--- config.mk ---
export PLATFORM = ihp-sg13g2
export DESIGN_NAME = fetch_decode_flat
export DESIGN_NICKNAME = d
export VERILOG_FILES = /design/src/rtl/fetch_decode_if.sv /design/src/rtl/fetch_decode.sv /design/src/flat_wrapper.sv
export SDC_FILE = /design/constraint.sdc
export NUM_CORES = 1
export LEC_CHECK = 0
export BUFFER_PORTS_ARGS = -buffer_cell sg13g2_buf_2
export CORE_ASPECT_RATIO = 0.9
export CORE_MARGIN = 24
export CORE_UTILIZATION = 50
export DETAILED_ROUTE_END_ITERATION = 8
export HOLD_SLACK_MARGIN = 0.15
export PLACE_DENSITY = 0.91
export RECOVER_POWER = 25
export SYNTH_ARGS = -nofsm -noshare
export SYNTH_HDL_FRONTEND = slang
export SYNTH_SLANG_ARGS = --single-unit
--- constraint.sdc ---
create_clock -name clk -period 1.35 [get_ports clk]
set_clock_uncertainty 0.1 [all_clocks]
set_input_delay 0.0675 -clock clk [delete_from_list [all_inputs] [get_ports clk]]
set_output_delay 0.0675 -clock clk [all_outputs]
set_load 0.05 [all_outputs]
--- src/rtl/fetch_decode_if.sv ---
// Fetch/decode bus: ROM port, execute-side flag, decoded instruction fields and status.
interface fetch_decode_if #(
   parameter int unsigned IWIDTH     = 8,
   parameter int unsigned ADDR_WIDTH = 8,
   parameter int unsigned PC_WIDTH   = 6
);
   localparam int unsigned PDW = 3 * IWIDTH + ADDR_WIDTH + 8;

   logic                  run;
   logic [PC_WIDTH-1:0]   prog_addr;
   logic [PDW-1:0]        prog_data;
   logic                  zero_flag;
   logic [IWIDTH-1:0]     op_code;
   logic [IWIDTH-1:0]     source1;
   logic [IWIDTH-1:0]     source2;
   logic [1:0]            source1_choice;
   logic [1:0]            source2_choice;
   logic [ADDR_WIDTH-1:0] destination;
   logic [1:0]            dest_choice;
   logic                  push;
   logic                  pop;
   logic [PC_WIDTH-1:0]   instr_addr;
   logic                  halted;
   logic                  stack_err;

   // Sequencer side
   modport master (
      input  run, prog_data, zero_flag,
      output prog_addr, op_code, source1, source2, source1_choice, source2_choice,
             destination, dest_choice, push, pop, instr_addr, halted, stack_err
   );

   // Environment side: ROM, datapath, register file
   modport slave (
      output run, prog_data, zero_flag,
      input  prog_addr, op_code, source1, source2, source1_choice, source2_choice,
             destination, dest_choice, push, pop, instr_addr, halted, stack_err
   );
endinterface

--- src/rtl/fetch_decode.sv ---
// Instruction sequencer: two-cycle fetch/execute, jumps, calls with a small return stack.
module fetch_decode #(
   parameter int unsigned IWIDTH     = 8,
   parameter int unsigned ADDR_WIDTH = 8,
   parameter int unsigned PC_WIDTH   = 6,
   parameter int unsigned RS_DEPTH   = 4
) (
   input  logic              clk,
   input  logic              rst,
   fetch_decode_if.master    bus
);
   localparam int unsigned PDW = 3 * IWIDTH + ADDR_WIDTH + 8;
   localparam int unsigned CW  = $clog2(RS_DEPTH + 1);
   localparam int unsigned IW  = (RS_DEPTH > 1) ? $clog2(RS_DEPTH) : 1;

   typedef enum logic [1:0] {S_IDLE, S_FETCH, S_EXEC, S_HALT} state_t;

   state_t                r_state;
   state_t                w_state_nxt;
   logic [PC_WIDTH-1:0]   r_pc;
   logic [PC_WIDTH-1:0]   w_pc_nxt;
   logic [PC_WIDTH-1:0]   r_rs [RS_DEPTH];
   logic [CW-1:0]         r_rs_cnt;
   logic                  r_stack_err;
   logic                  w_rs_push;
   logic                  w_rs_pop;
   logic                  w_err_set;

   logic [IWIDTH-1:0]     w_op;
   logic [IWIDTH-1:0]     w_s1;
   logic [IWIDTH-1:0]     w_s2;
   logic [ADDR_WIDTH-1:0] w_dst;
   logic [1:0]            w_s1c;
   logic [1:0]            w_s2c;
   logic [1:0]            w_dc;
   logic [1:0]            w_cls;
   logic                  w_is_halt;
   logic [PC_WIDTH-1:0]   w_pc_inc;
   logic [PC_WIDTH-1:0]   w_target;
   logic [PC_WIDTH-1:0]   w_rs_top;
   logic                  w_rs_full;
   logic                  w_rs_empty;

   // Instruction word fields, MSB first
   assign w_op  = bus.prog_data[PDW-1 -: IWIDTH];
   assign w_s1  = bus.prog_data[PDW-1-IWIDTH -: IWIDTH];
   assign w_s2  = bus.prog_data[PDW-1-2*IWIDTH -: IWIDTH];
   assign w_dst = bus.prog_data[7+ADDR_WIDTH -: ADDR_WIDTH];
   assign w_s1c = bus.prog_data[7:6];
   assign w_s2c = bus.prog_data[5:4];
   assign w_dc  = bus.prog_data[3:2];
   assign w_cls = bus.prog_data[1:0];

   assign w_is_halt  = (w_cls == 2'b00) && (&w_op);
   assign w_pc_inc   = r_pc + PC_WIDTH'(1);
   assign w_target   = w_dst[PC_WIDTH-1:0];
   assign w_rs_full  = (r_rs_cnt == CW'(RS_DEPTH));
   assign w_rs_empty = (r_rs_cnt == '0);
   assign w_rs_top   = r_rs[IW'(r_rs_cnt - CW'(1))];

   assign bus.prog_addr = r_pc;
   assign bus.halted    = (r_state == S_HALT);
   assign bus.stack_err = r_stack_err;

   // Next state, next pc, stack control and decoded outputs
   always_comb begin
      w_state_nxt        = r_state;
      w_pc_nxt           = r_pc;
      w_rs_push          = 1'b0;
      w_rs_pop           = 1'b0;
      w_err_set          = 1'b0;
      bus.op_code        = '0;
      bus.source1        = '0;
      bus.source2        = '0;
      bus.source1_choice = 2'b00;
      bus.source2_choice = 2'b00;
      bus.destination    = '0;
      bus.dest_choice    = 2'b11;
      bus.push           = 1'b0;
      bus.pop            = 1'b0;
      bus.instr_addr     = '0;
      case (r_state)
         S_IDLE:  if (bus.run) w_state_nxt = S_FETCH;
         S_FETCH: w_state_nxt = S_EXEC;
         S_EXEC: begin
            bus.op_code        = w_op;
            bus.source1        = w_s1;
            bus.source2        = w_s2;
            bus.source1_choice = w_s1c;
            bus.source2_choice = w_s2c;
            bus.destination    = w_dst;
            bus.instr_addr     = r_pc;
            w_state_nxt        = bus.run ? S_FETCH : S_IDLE;
            w_pc_nxt           = w_pc_inc;
            case (w_cls)
               2'b00: begin
                  if (w_is_halt) begin
                     w_state_nxt = S_HALT;
                     w_pc_nxt    = r_pc;
                  end else begin
                     bus.dest_choice = w_dc;
                  end
               end
               2'b01: w_pc_nxt = w_target;
               2'b10: if (bus.zero_flag) w_pc_nxt = w_target;
               default: begin
                  case (w_op[1:0])
                     2'b00: bus.push = 1'b1;
                     2'b01: bus.pop  = 1'b1;
                     2'b10: begin
                        if (!w_rs_full) begin
                           w_rs_push = 1'b1;
                           w_pc_nxt  = w_target;
                        end else begin
                           w_err_set = 1'b1;
                        end
                     end
                     default: begin
                        if (!w_rs_empty) begin
                           w_rs_pop = 1'b1;
                           w_pc_nxt = w_rs_top;
                        end else begin
                           w_err_set = 1'b1;
                        end
                     end
                  endcase
               end
            endcase
         end
         S_HALT:  w_state_nxt = S_HALT;
         default: w_state_nxt = S_IDLE;
      endcase
   end

   // State, pc, stack depth and sticky error registers
   always_ff @(posedge clk) begin
      if (rst) begin
         r_state     <= S_IDLE;
         r_pc        <= '0;
         r_rs_cnt    <= '0;
         r_stack_err <= 1'b0;
      end else begin
         r_state <= w_state_nxt;
         r_pc    <= w_pc_nxt;
         if (w_rs_push)     r_rs_cnt <= r_rs_cnt + CW'(1);
         else if (w_rs_pop) r_rs_cnt <= r_rs_cnt - CW'(1);
         if (w_err_set) r_stack_err <= 1'b1;
      end
   end

   // Return address storage; emptiness is tracked by r_rs_cnt alone
   always_ff @(posedge clk) begin
      if (!rst && w_rs_push) r_rs[IW'(r_rs_cnt)] <= w_pc_inc;
   end
endmodule
--- src/flat_wrapper.sv ---
// flat-port wrapper written by rule: the top's interface ports become plain ports
module fetch_decode_flat 
#(
   parameter int unsigned IWIDTH     = 8,
   parameter int unsigned ADDR_WIDTH = 8,
   parameter int unsigned PC_WIDTH   = 6,
   parameter int unsigned RS_DEPTH   = 4
)
  (clk, rst, bus_run, bus_prog_data, bus_zero_flag, bus_prog_addr, bus_op_code, bus_source1, bus_source2, bus_source1_choice, bus_source2_choice, bus_destination, bus_dest_choice, bus_push, bus_pop, bus_instr_addr, bus_halted, bus_stack_err);
  fetch_decode_if #(.IWIDTH(IWIDTH), .ADDR_WIDTH(ADDR_WIDTH), .PC_WIDTH(PC_WIDTH)) bus_i ();
  input  logic clk;
  input  logic rst;
  input wire logic [$bits(bus_i.run)-1:0] bus_run;
  input wire logic [$bits(bus_i.prog_data)-1:0] bus_prog_data;
  input wire logic [$bits(bus_i.zero_flag)-1:0] bus_zero_flag;
  output wire logic [$bits(bus_i.prog_addr)-1:0] bus_prog_addr;
  output wire logic [$bits(bus_i.op_code)-1:0] bus_op_code;
  output wire logic [$bits(bus_i.source1)-1:0] bus_source1;
  output wire logic [$bits(bus_i.source2)-1:0] bus_source2;
  output wire logic [$bits(bus_i.source1_choice)-1:0] bus_source1_choice;
  output wire logic [$bits(bus_i.source2_choice)-1:0] bus_source2_choice;
  output wire logic [$bits(bus_i.destination)-1:0] bus_destination;
  output wire logic [$bits(bus_i.dest_choice)-1:0] bus_dest_choice;
  output wire logic [$bits(bus_i.push)-1:0] bus_push;
  output wire logic [$bits(bus_i.pop)-1:0] bus_pop;
  output wire logic [$bits(bus_i.instr_addr)-1:0] bus_instr_addr;
  output wire logic [$bits(bus_i.halted)-1:0] bus_halted;
  output wire logic [$bits(bus_i.stack_err)-1:0] bus_stack_err;
  assign bus_i.run = bus_run;
  assign bus_i.prog_data = bus_prog_data;
  assign bus_i.zero_flag = bus_zero_flag;
  assign bus_prog_addr = bus_i.prog_addr;
  assign bus_op_code = bus_i.op_code;
  assign bus_source1 = bus_i.source1;
  assign bus_source2 = bus_i.source2;
  assign bus_source1_choice = bus_i.source1_choice;
  assign bus_source2_choice = bus_i.source2_choice;
  assign bus_destination = bus_i.destination;
  assign bus_dest_choice = bus_i.dest_choice;
  assign bus_push = bus_i.push;
  assign bus_pop = bus_i.pop;
  assign bus_instr_addr = bus_i.instr_addr;
  assign bus_halted = bus_i.halted;
  assign bus_stack_err = bus_i.stack_err;
  fetch_decode #(.IWIDTH(IWIDTH), .ADDR_WIDTH(ADDR_WIDTH), .PC_WIDTH(PC_WIDTH), .RS_DEPTH(RS_DEPTH)) u_core (.clk(clk), .rst(rst), .bus(bus_i));
endmodule
==> results of run 1 <==
[final cells by class]
class	instances	area, um^2
multi-input cells	172	1990
tie cells	36	261
fillers	328	1910
clock inverters	4	21.8
repair buffers	137	1320
flip-flops and latches	36	1770
inverters	10	54.4
clock buffers	9	131
[through the flow]
step | area, um^2 | std cells | hold WS [ns]
6_report | 5550 | 404 | 0.166
5_1_grt | 5550 | 404 | 0.179
4_1_cts | 5490 | 401 | 0.157
3_5_place_dp | 5130 | 376 | 0.163
3_3_place_gp | 5130 | 376 | 0.154
2_1_floorplan | 4240 | 267 | 0.0202
[registers in the layout, summed over array words and instances, names as in the netlist]
| name | flops |
|---|---|
| u_core.r_state | 2 |
| u_core.r_rs_cnt | 3 |
| u_core.bus.prog_addr | 6 |
| u_core.r_rs | 24 |
| u_core.bus.stack_err | 1 |
[worst max-delay path by stage]
stage                                  startpoint                 endpoint  slack [ns]  depth (start not counted)
after global placement          u_core.r_state[0]        u_core.r_rs[3][5]        0.13                          5
after detailed placement       u_core.r_rs_cnt[0]        u_core.r_rs[2][5]        0.09                          5
after floorplan           u_core.bus.prog_addr[0]  u_core.bus.prog_addr[4]       0.004                          6
final                           bus_prog_data[33]       bus_dest_choice[0]       -0.02                          8
after global routing            bus_prog_data[33]       bus_dest_choice[0]       -0.07                          8
after CTS                       bus_prog_data[33]        u_core.r_rs[2][5]        0.03                          7
[logic make-up (layout without fill, tap and decap cells)]
group           Yosys count  after routing  share of synthesized area
mux                      18             18                      0.112
other cells               1             36                    0.00182
compound gates           43             43                      0.109
xor+xnor                  9              9                     0.0328
buf+inv                  23            160                     0.0605
flops                    36             36                      0.442
simple gates            102            102                      0.241
[power groups by stage]
stage	sequential [mW]	combinational (mW)	clock, mW
4_1_cts	1.47	0.268	0.518
3_3_place_gp	1.49	0.238	0
5_1_grt	1.47	0.298	0.566
3_5_place_dp	1.49	0.245	0
2_1_floorplan	1.50	0.135	0
6_report	1.47	0.278	0.514
[layer usage]
metal,up-vias,part of all wire
Metal1,1145,-
Metal3,91,0.49
Metal5,-,0
Metal2,1031,0.47
Metal4,0,0.045
[tightest hold or removal path: cells and delay by family]
kind,cells,cell delay (ns)
AO/OA/AOI/OAI,3,0.28
buffers and inverters,1,0.06
AND/OR/NAND/NOR,1,0.05
[timing repair]
item,in CTS,in global routing
resized for setup,5,17
hold endpoints to repair,14,0
endpoints found under the setup margin,31,56
hold buffers,11,0
setup buffers,1,4
pin swaps,0,6
[cell usage in the layout, fill, tap and decap left out, drive strengths merged]
cell and instances:
buf 135, and2 41, tiehi 36, dfrbpq 36, o21ai 21, nand2 15
inv 14, a21oi 14, nor2 13, mux2 12, dlygate4sd3 11, nand4 8
mux4 6, a221oi 6, and3 5, xnor2 5, nand2b 5, xor2 4
nand3 4, nor3 3, nor4 2, a21o 2, or3 2, nand3b 2
nor2b 1, and4 1
==> flow_metrics.tcl, run 1 <==
set metrics [dict create \
    yosysTopAreaCellShare 0.442 \
    p_total_mw 2.26 \
    drv_fanout 0 \
    antenna_cells 0 \
    dp_hpwl_mm 8.77 \
    r2r_setup_slack_ns 0.05 \
    switchingPower_mw 0.438 \
    taps 0 \
    routedWlPerCell_um 27.3 \
    combPwrFrac 0.123 \
    power_leakage_nw 158 \
    cpPeakStageDelay_ns 0.36 \
    wl_metal2_mm 5.17 \
    synth.area.top_cells "dfrbpq_1 44%, and2_1 9.3%, mux4_1 5.7%" \
    final_max_slew_viol_count 0 \
    grt-ovfl-total 0 \
    min-delay-start "bus_zero_flag" \
    io_buffer_count 97 \
    min_period_ns 1.37 \
    drt-pass1-iter-count 4 \
    syn-cell-area_um2 3990 \
    grt_max_degree 9 \
    yosysSeqAreaShare 0.442 \
    yosysWarnings 1 \
    crit_chain "dlygate4sd3_1 > buf_2 > nand4_1 > buf_2 > nor2_1 > nor4_2 > nand2b_1 > buf_4" \
    pre_cts_ws_ns 0.0853 \
    crit_path_frequent_cell "buf_2" \
    start_util 0.534 \
    antenna_found_initial 0 \
    ios 98 \
    r2r_start "u_core.r_rs_cnt[1]" \
    synth_top_area_cell "dfrbpq_1" \
    cts_buffer_depth 2 \
    fin_nets 446 \
    cts_max_level 3 \
    clock_latency_ns 0.23 \
    grt_first_pass_wirelength_mm 15.8 \
    drcViolationCount 0 \
    use_metal2 0.181 \
    hold_depth 5 \
    die_h_um 133 \
    max_slew_margin 0.895 \
    cts_tree "done" \
    p_int_mw 1.83 \
    start_kind "primary input" \
    crit_buf_inv 4 \
    pwr-share-clk 0.227 \
    use_metal3 0.130 \
    max_freq_mhz 728 \
    gp_congestion 0.610 \
    slowest_stage "dlygate4sd3_1" \
    dr_wl_metal4_um 495 \
    num_rows 21 \
    r2r_cells 6 \
    hold_class "primary input to flop" \
    criticalPathCategory "primary input to primary output" \
    max_cap_viol_count 0 \
    viasPerCell 5.61 \
    route.metal3.wl_mm 5.37 \
    ant_nets 0 \
    pwr-share-seq 0.650 \
    grt_pass1_vias 2258 \
    ir_worst_vdd_uv 4680 \
    vias 2267 \
    numCtsBuffers 9 \
    synth_common_cells "41 x and2_1, 36 x dfrbpq_1, 21 x o21ai_1" \
    end_kind "primary output" \
    coreArea_um2 7470 \
    setup_tns_ns -0.0244 \
    crit_family "buffers and inverters" \
    hold_viol 0 \
    violations "setup timing" \
    synth_cell_types 35 \
    final-setup-viol-count 1 \
    grt.metal4_usage 0.000243 \
    syn_to_final_growth_pct 39.3 \
    yosysMostFrequentCell "and2_1" \
    r2r_end "u_core.bus.prog_addr[5]" \
    clock_sinks 36 \
    avgSynthCellArea_um2 17.2 \
    whs_endpoint "u_core.bus.prog_addr[0]" \
    cp.required_ns 1.18 \
    drt_iter0_drc 191 \
    period_share 1.02 \
    ys.flop_type "dfrbpq_1" \
    fin_util 0.744 \
    cp_max_fo 5 \
    clk_pin_slew_ns 0.04 \
    busiest_layer "Metal2" \
    dieWidth_um 142 \
    die_area_um2 18900 \
    drive_gt1_frac 0.285 \
    status "complete, but fails checks" \
    wirelength_mm 11.0 \
    setup_slack_ns -0.0244 \
    yosys_register_bits 36 \
    p_per_area_nw_per_um2 408 \
    cp.arrival_ns 1.21 \
    clock-root-buffer "buf_4" \
    track_usage 0.0765 \
    sw_frac_of_total 0.194 \
    synthCells 232 \
    worst_pin_slew_ns 0.264 \
]
No activity file was read; power rests on OpenSTA's default activity.
==> inputs of run 2 (changes only) <==
- CORE_UTILIZATION: 50 -> 45
- PLACE_DENSITY: 0.91 -> 0.87
- SKIP_CTS_REPAIR_TIMING: default -> 1
- clock period: 1.35 -> 1.25 ns (I/O delays scaled with it)
==> flow_metrics.tcl, run 2 (synthesis gave the netlist of run 1 again) <==
set metrics [dict create \
    die_area_um2 20200 \
    top_layer "Metal5" \
    hold_viol 0 \
    ir_worst_vdd_uv 3070 \
    ios 98 \
    power_leakage_nw 196 \
    grt_first_pass_wirelength_mm 14.9 \
    top_register "u_core.r_rs" \
    drt_iter0_drc 175 \
    status "complete, but fails checks" \
    whs_endpoint "u_core.bus.prog_addr[0]" \
    dieWidth_um 147 \
    numCtsBuffers 9 \
    final_max_slew_viol_count 0 \
    violations "setup timing" \
    period_share 1.01 \
    cts_max_level 3 \
    coreArea_um2 8220 \
    fin_util 0.723 \
    routedWlPerCell_um 27.3 \
    cts_tree "done" \
    final_common_cell "buf_2" \
    p_per_area_nw_per_um2 420 \
    start_util 0.485 \
    layout_common_cells "67 x buf_2, 41 x and2_1, 36 x tiehi" \
    hold-worst-slack_ns 0.154 \
    drv_fanout 0 \
    viasPerCell 5.54 \
    r2r_cells 6 \
    die_h_um 137 \
    grt-ovfl-total 0 \
    antenna_cells 0 \
    final-setup-viol-count 2 \
    drcViolationCount 0 \
    largest_reg_flops 24 \
    grt_max_degree 9 \
    clock_latency_ns 0.22 \
    cts_buffer_depth 2 \
    end_kind "flop" \
    dr_wl_metal4_um 355 \
    r2r_start "u_core.r_rs_cnt[2]" \
    taps 0 \
    clk_pin_slew_ns 0.04 \
    cp_max_fo 6 \
    worst_pin_slew_ns 0.234 \
    drt-pass1-iter-count 4 \
    cp.arrival_ns 1.27 \
    drive_gt1_frac 0.304 \
    grt_pass1_vias 2121 \
    min-delay-start "bus_prog_data[0]" \
    gp_congestion 0.626 \
    dp_hpwl_mm 8.44 \
    wirelength_mm 11.3 \
    io_buffer_count 97 \
    r2r_end "u_core.bus.prog_addr[5]" \
    setup_slack_ns -0.0186 \
    max_slew_margin 0.907 \
    ant_nets 0 \
    max_freq_mhz 788 \
    num_rows 22 \
    clock-root-buffer "buf_4" \
    min_period_ns 1.27 \
    hold_class "primary input to flop" \
    track_usage 0.0665 \
    cp.required_ns 1.25 \
    route.metal3.wl_mm 5.22 \
    fin_nets 454 \
    rsz0062_at_grt "yes" \
    clock_sinks 36 \
    max_cap_viol_count 0 \
    criticalPathCategory "primary input to flop" \
    start_kind "primary input" \
    hold_depth 5 \
    syn_to_final_growth_pct 49.1 \
    setup_tns_ns -0.0227 \
    antenna_found_initial 0 \
    wl_metal2_mm 5.75 \
    vias 2300 \
    r2r_setup_slack_ns 0.04 \
]
==> run 2: cell types whose count changed in the layout (fill, tap and decap cells not counted) <==
| cell | change |
|---|---|
| buf_1 | -2 |
| dfrbpq_2 | +2 |
| a21oi_1 | -1 |
| buf_2 | -16 |
| dfrbpq_1 | -2 |
| buf_8 | +13 |
| nand2_2 | -1 |
| dlygate4sd3_1 | +4 |
| buf_4 | +12 |
| a21oi_2 | +1 |
| nand2_1 | +1 |
==> run 2: layer usage <==
layer	vias to the layer above	GRT usage
Metal5	-	0
Metal4	3	0.00332
Metal3	58	0.112
Metal2	1075	0.154
Metal1	1164	-
==> run 2: where the power goes <==
part,switching [mW],internal (mW)
combinational,0.184,0.141
clock,0.282,0.300
sequential,0.0106,1.58
==> run 2: how the worst max path moves through the flow <==
stage | slack, ns | cells after the start | to | startpoint
after floorplan | 0.005 | 5 | u_core.bus.prog_addr[4] | u_core.bus.prog_addr[3]
after global placement | 0.03 | 6 | u_core.r_rs_cnt[1] | u_core.r_state[1]
after detailed placement | 0.006 | 6 | u_core.r_rs_cnt[1] | u_core.r_state[1]
after CTS | -0.15 | 5 | bus_dest_choice[0] | u_core.r_state[1]
after global routing | -0.07 | 6 | bus_op_code[4] | u_core.r_state[0]
final | -0.02 | 8 | u_core.bus.prog_addr[5] | bus_prog_data[32]
==> run 2: metrics by stage <==
step	area (um^2)	total power, mW	worst slack, ns	instances
after floorplan	4250	1.77	0.00539	267
after global placement	5200	1.87	0.0349	381
after detailed placement	5200	1.88	0.00608	381
after CTS	5370	2.45	-0.154	397
after global routing	5950	2.58	-0.0742	415
final	5950	2.50	-0.0186	415
==> run 2: critical path, stage by stage <==
cell and delay, ns:
buf_2 0.09, dlygate4sd3_1 0.41, xor2_1 0.13, a21oi_1 0.11, o21ai_1 0.08, buf_2 0.11
a221oi_1 0.18, a21oi_1 0.10
==> run 2: final cells by class <==
cell class / instances / area (um^2)
Inverter: 10 / 54.4
Clock buffer: 12 / 152
Timing Repair Buffer: 145 / 1690
Fill cell: 348 / 2280
Clock inverter: 4 / 21.8
Multi-Input combinational cell: 172 / 2000
Tie cell: 36 / 261
Sequential cell: 36 / 1770
==> inputs of run 3 (changes only) <==
==> constraint.sdc (replaced) <==
create_clock -name clk -period 1.25 [get_ports clk]
set_clock_uncertainty 0.1 [all_clocks]
set_input_delay 0.25 -clock clk [delete_from_list [all_inputs] [get_ports clk]]
set_output_delay 0.25 -clock clk [all_outputs]
set_load 0.05 [all_outputs]
==> flow_metrics.tcl, run 3 (synthesis gave the netlist of run 1 again) <==
set metrics [dict create \
    rsz0062_at_grt "yes" \
    placed_area_um2 5400 \
    max_freq_mhz 675 \
    cpPeakStageDelay_ns 0.26 \
    taps 0 \
    p_int_mw 2.05 \
    layout_common_cells "57 x buf_2, 48 x buf_8, 40 x buf_1" \
    track_usage 0.0694 \
    criticalPathCategory "flop to primary output" \
    final-setup-viol-count 73 \
    dr_wl_metal4_um 964 \
    slowest_stage "nor4_2" \
    ios 98 \
    fin_nets 463 \
    largest_reg_flops 24 \
    cts_buffer_depth 2 \
    combPwrFrac 0.149 \
    min-delay-start "bus_prog_data[11]" \
    fin_util 0.794 \
    final_common_cell "buf_2" \
    hold_viol 0 \
    pwr-share-clk 0.232 \
    pwr-share-seq 0.619 \
    ir_worst_vdd_uv 6360 \
    num_rows 22 \
    final_max_slew_viol_count 0 \
    routedWlPerCell_um 32.2 \
    power_leakage_nw 191 \
    p_per_area_nw_per_um2 393 \
    status "complete, but fails checks" \
    vias 2579 \
    grt_first_pass_wirelength_mm 15.6 \
    dp_hpwl_mm 8.89 \
    die_h_um 137 \
    worst_pin_slew_ns 0.296 \
    viasPerCell 6.08 \
    cp.depth 4 \
    drive_gt1_frac 0.387 \
    r2r_cells 6 \
    io_buffer_count 97 \
    cp-startpoint "u_core.r_state[0]" \
    min_period_ns 1.48 \
    r2r_end "u_core.r_rs[1][1]" \
    grt_pass1_vias 2245 \
    coreArea_um2 8220 \
    hold_class "primary input to flop" \
    max_slew_margin 0.882 \
    antenna_cells 0 \
    crit_chain "nand2b_2 > nor4_2 > nand2b_1 > buf_4" \
    numCtsBuffers 9 \
    p_total_mw 2.57 \
    hold-worst-slack_ns 0.190 \
    die_area_um2 20200 \
    ant_nets 0 \
    clk_pin_slew_ns 0.05 \
    sw_frac_of_total 0.200 \
    r2r_start "u_core.r_state[0]" \
    final_cell_area_um2 6530 \
    max_cap_viol_count 0 \
    crit_buf_inv 1 \
    route.metal3.wl_mm 6.11 \
    top_register "u_core.r_rs" \
    grt-ovfl-total 0 \
    crit_family "simple AND/OR/NAND/NOR gates" \
    drt_iter0_drc 279 \
    antenna_found_initial 0 \
    gp_congestion 0.633 \
    clock-root-buffer "buf_4" \
    violations "setup timing" \
    dieWidth_um 147 \
    wl_metal2_mm 6.54 \
    wirelength_mm 13.6 \
    cp.required_ns 0.90 \
    r2r_setup_slack_ns -0.17 \
    cp.arrival_ns 1.13 \
    cp-endpoint "bus_dest_choice[0]" \
    switchingPower_mw 0.513 \
    drcViolationCount 0 \
    pre_cts_ws_ns -0.0251 \
    syn_to_final_growth_pct 63.8 \
    grt_max_degree 9 \
    cts_max_level 3 \
    setup_slack_ns -0.232 \
    start_kind "flop" \
    cts_tree "done" \
    end_kind "primary output" \
    cp_max_fo 4 \
    start_util 0.485 \
    drt-pass1-iter-count 4 \
    clock_latency_ns 0.23 \
    clock_sinks 36 \
    drv_fanout 0 \
    period_share 1.19 \
]
run 3: cell count changes in the layout (fill, tap and decap cells not counted), moves of 10 or more:
cell,delta
and2_2,+21
buf_4,-17
buf_1,+10
buf_2,-10
dlygate4sd3_1,-13
buf_8,+35
and2_1,-21
run 3: through the flow:
step	std cells	TNS [ns]
2_1_floorplan	267	-0.113
3_3_place_gp	397	0
3_5_place_dp	397	-0.0993
4_1_cts	413	-7.24
5_1_grt	424	-11.57
6_report	424	-6.09
run 3: metal layers:
metal,track usage,vias to the layer above,share of wire
Metal1,-,1188,-
Metal4,0,3,0.071
Metal3,0.119,135,0.45
Metal2,0.163,1253,0.48
Metal5,0,-,0.0024
run 3: area by class of cell:
| cell class | instances | area, um^2 |
|---|---|---|
| fill | 258 | 1690 |
| tie | 36 | 261 |
| clock buffer | 12 | 152 |
| inverter | 10 | 54.4 |
| sequential | 36 | 1770 |
| multi-input combinational | 172 | 2050 |
| timing repair buffer | 154 | 2220 |
| clock inverter | 4 | 21.8 |
run 3: worst min-delay path, delay by kind of cell:
family                 cells  cell delay, ns
AO/OA/AOI/OAI              2            0.14
buffers and inverters      1            0.06
run 3: how the worst min path moves through the flow:
stage | end | slack, ns | cells after the start
5_1_grt | u_core.bus.prog_addr[3] | 0.19 | 3
3_5_place_dp | u_core.r_rs[0][4] | 0.18 | 2
4_1_cts | u_core.r_state[0] | 0.08 | 3
3_3_place_gp | u_core.r_rs[2][4] | 0.17 | 2
6_report | u_core.bus.prog_addr[3] | 0.19 | 3
2_1_floorplan | u_core.r_rs[0][0] | 0.16 | 2
run 3: power by group through the flow:
stage | combinational [mW] | sequential (mW) | clock (mW)
after global routing | 0.404 | 1.59 | 0.650
after floorplan | 0.148 | 1.62 | 0
after global placement | 0.281 | 1.60 | 0
final | 0.383 | 1.59 | 0.596
after CTS | 0.288 | 1.59 | 0.598
after detailed placement | 0.287 | 1.60 | 0
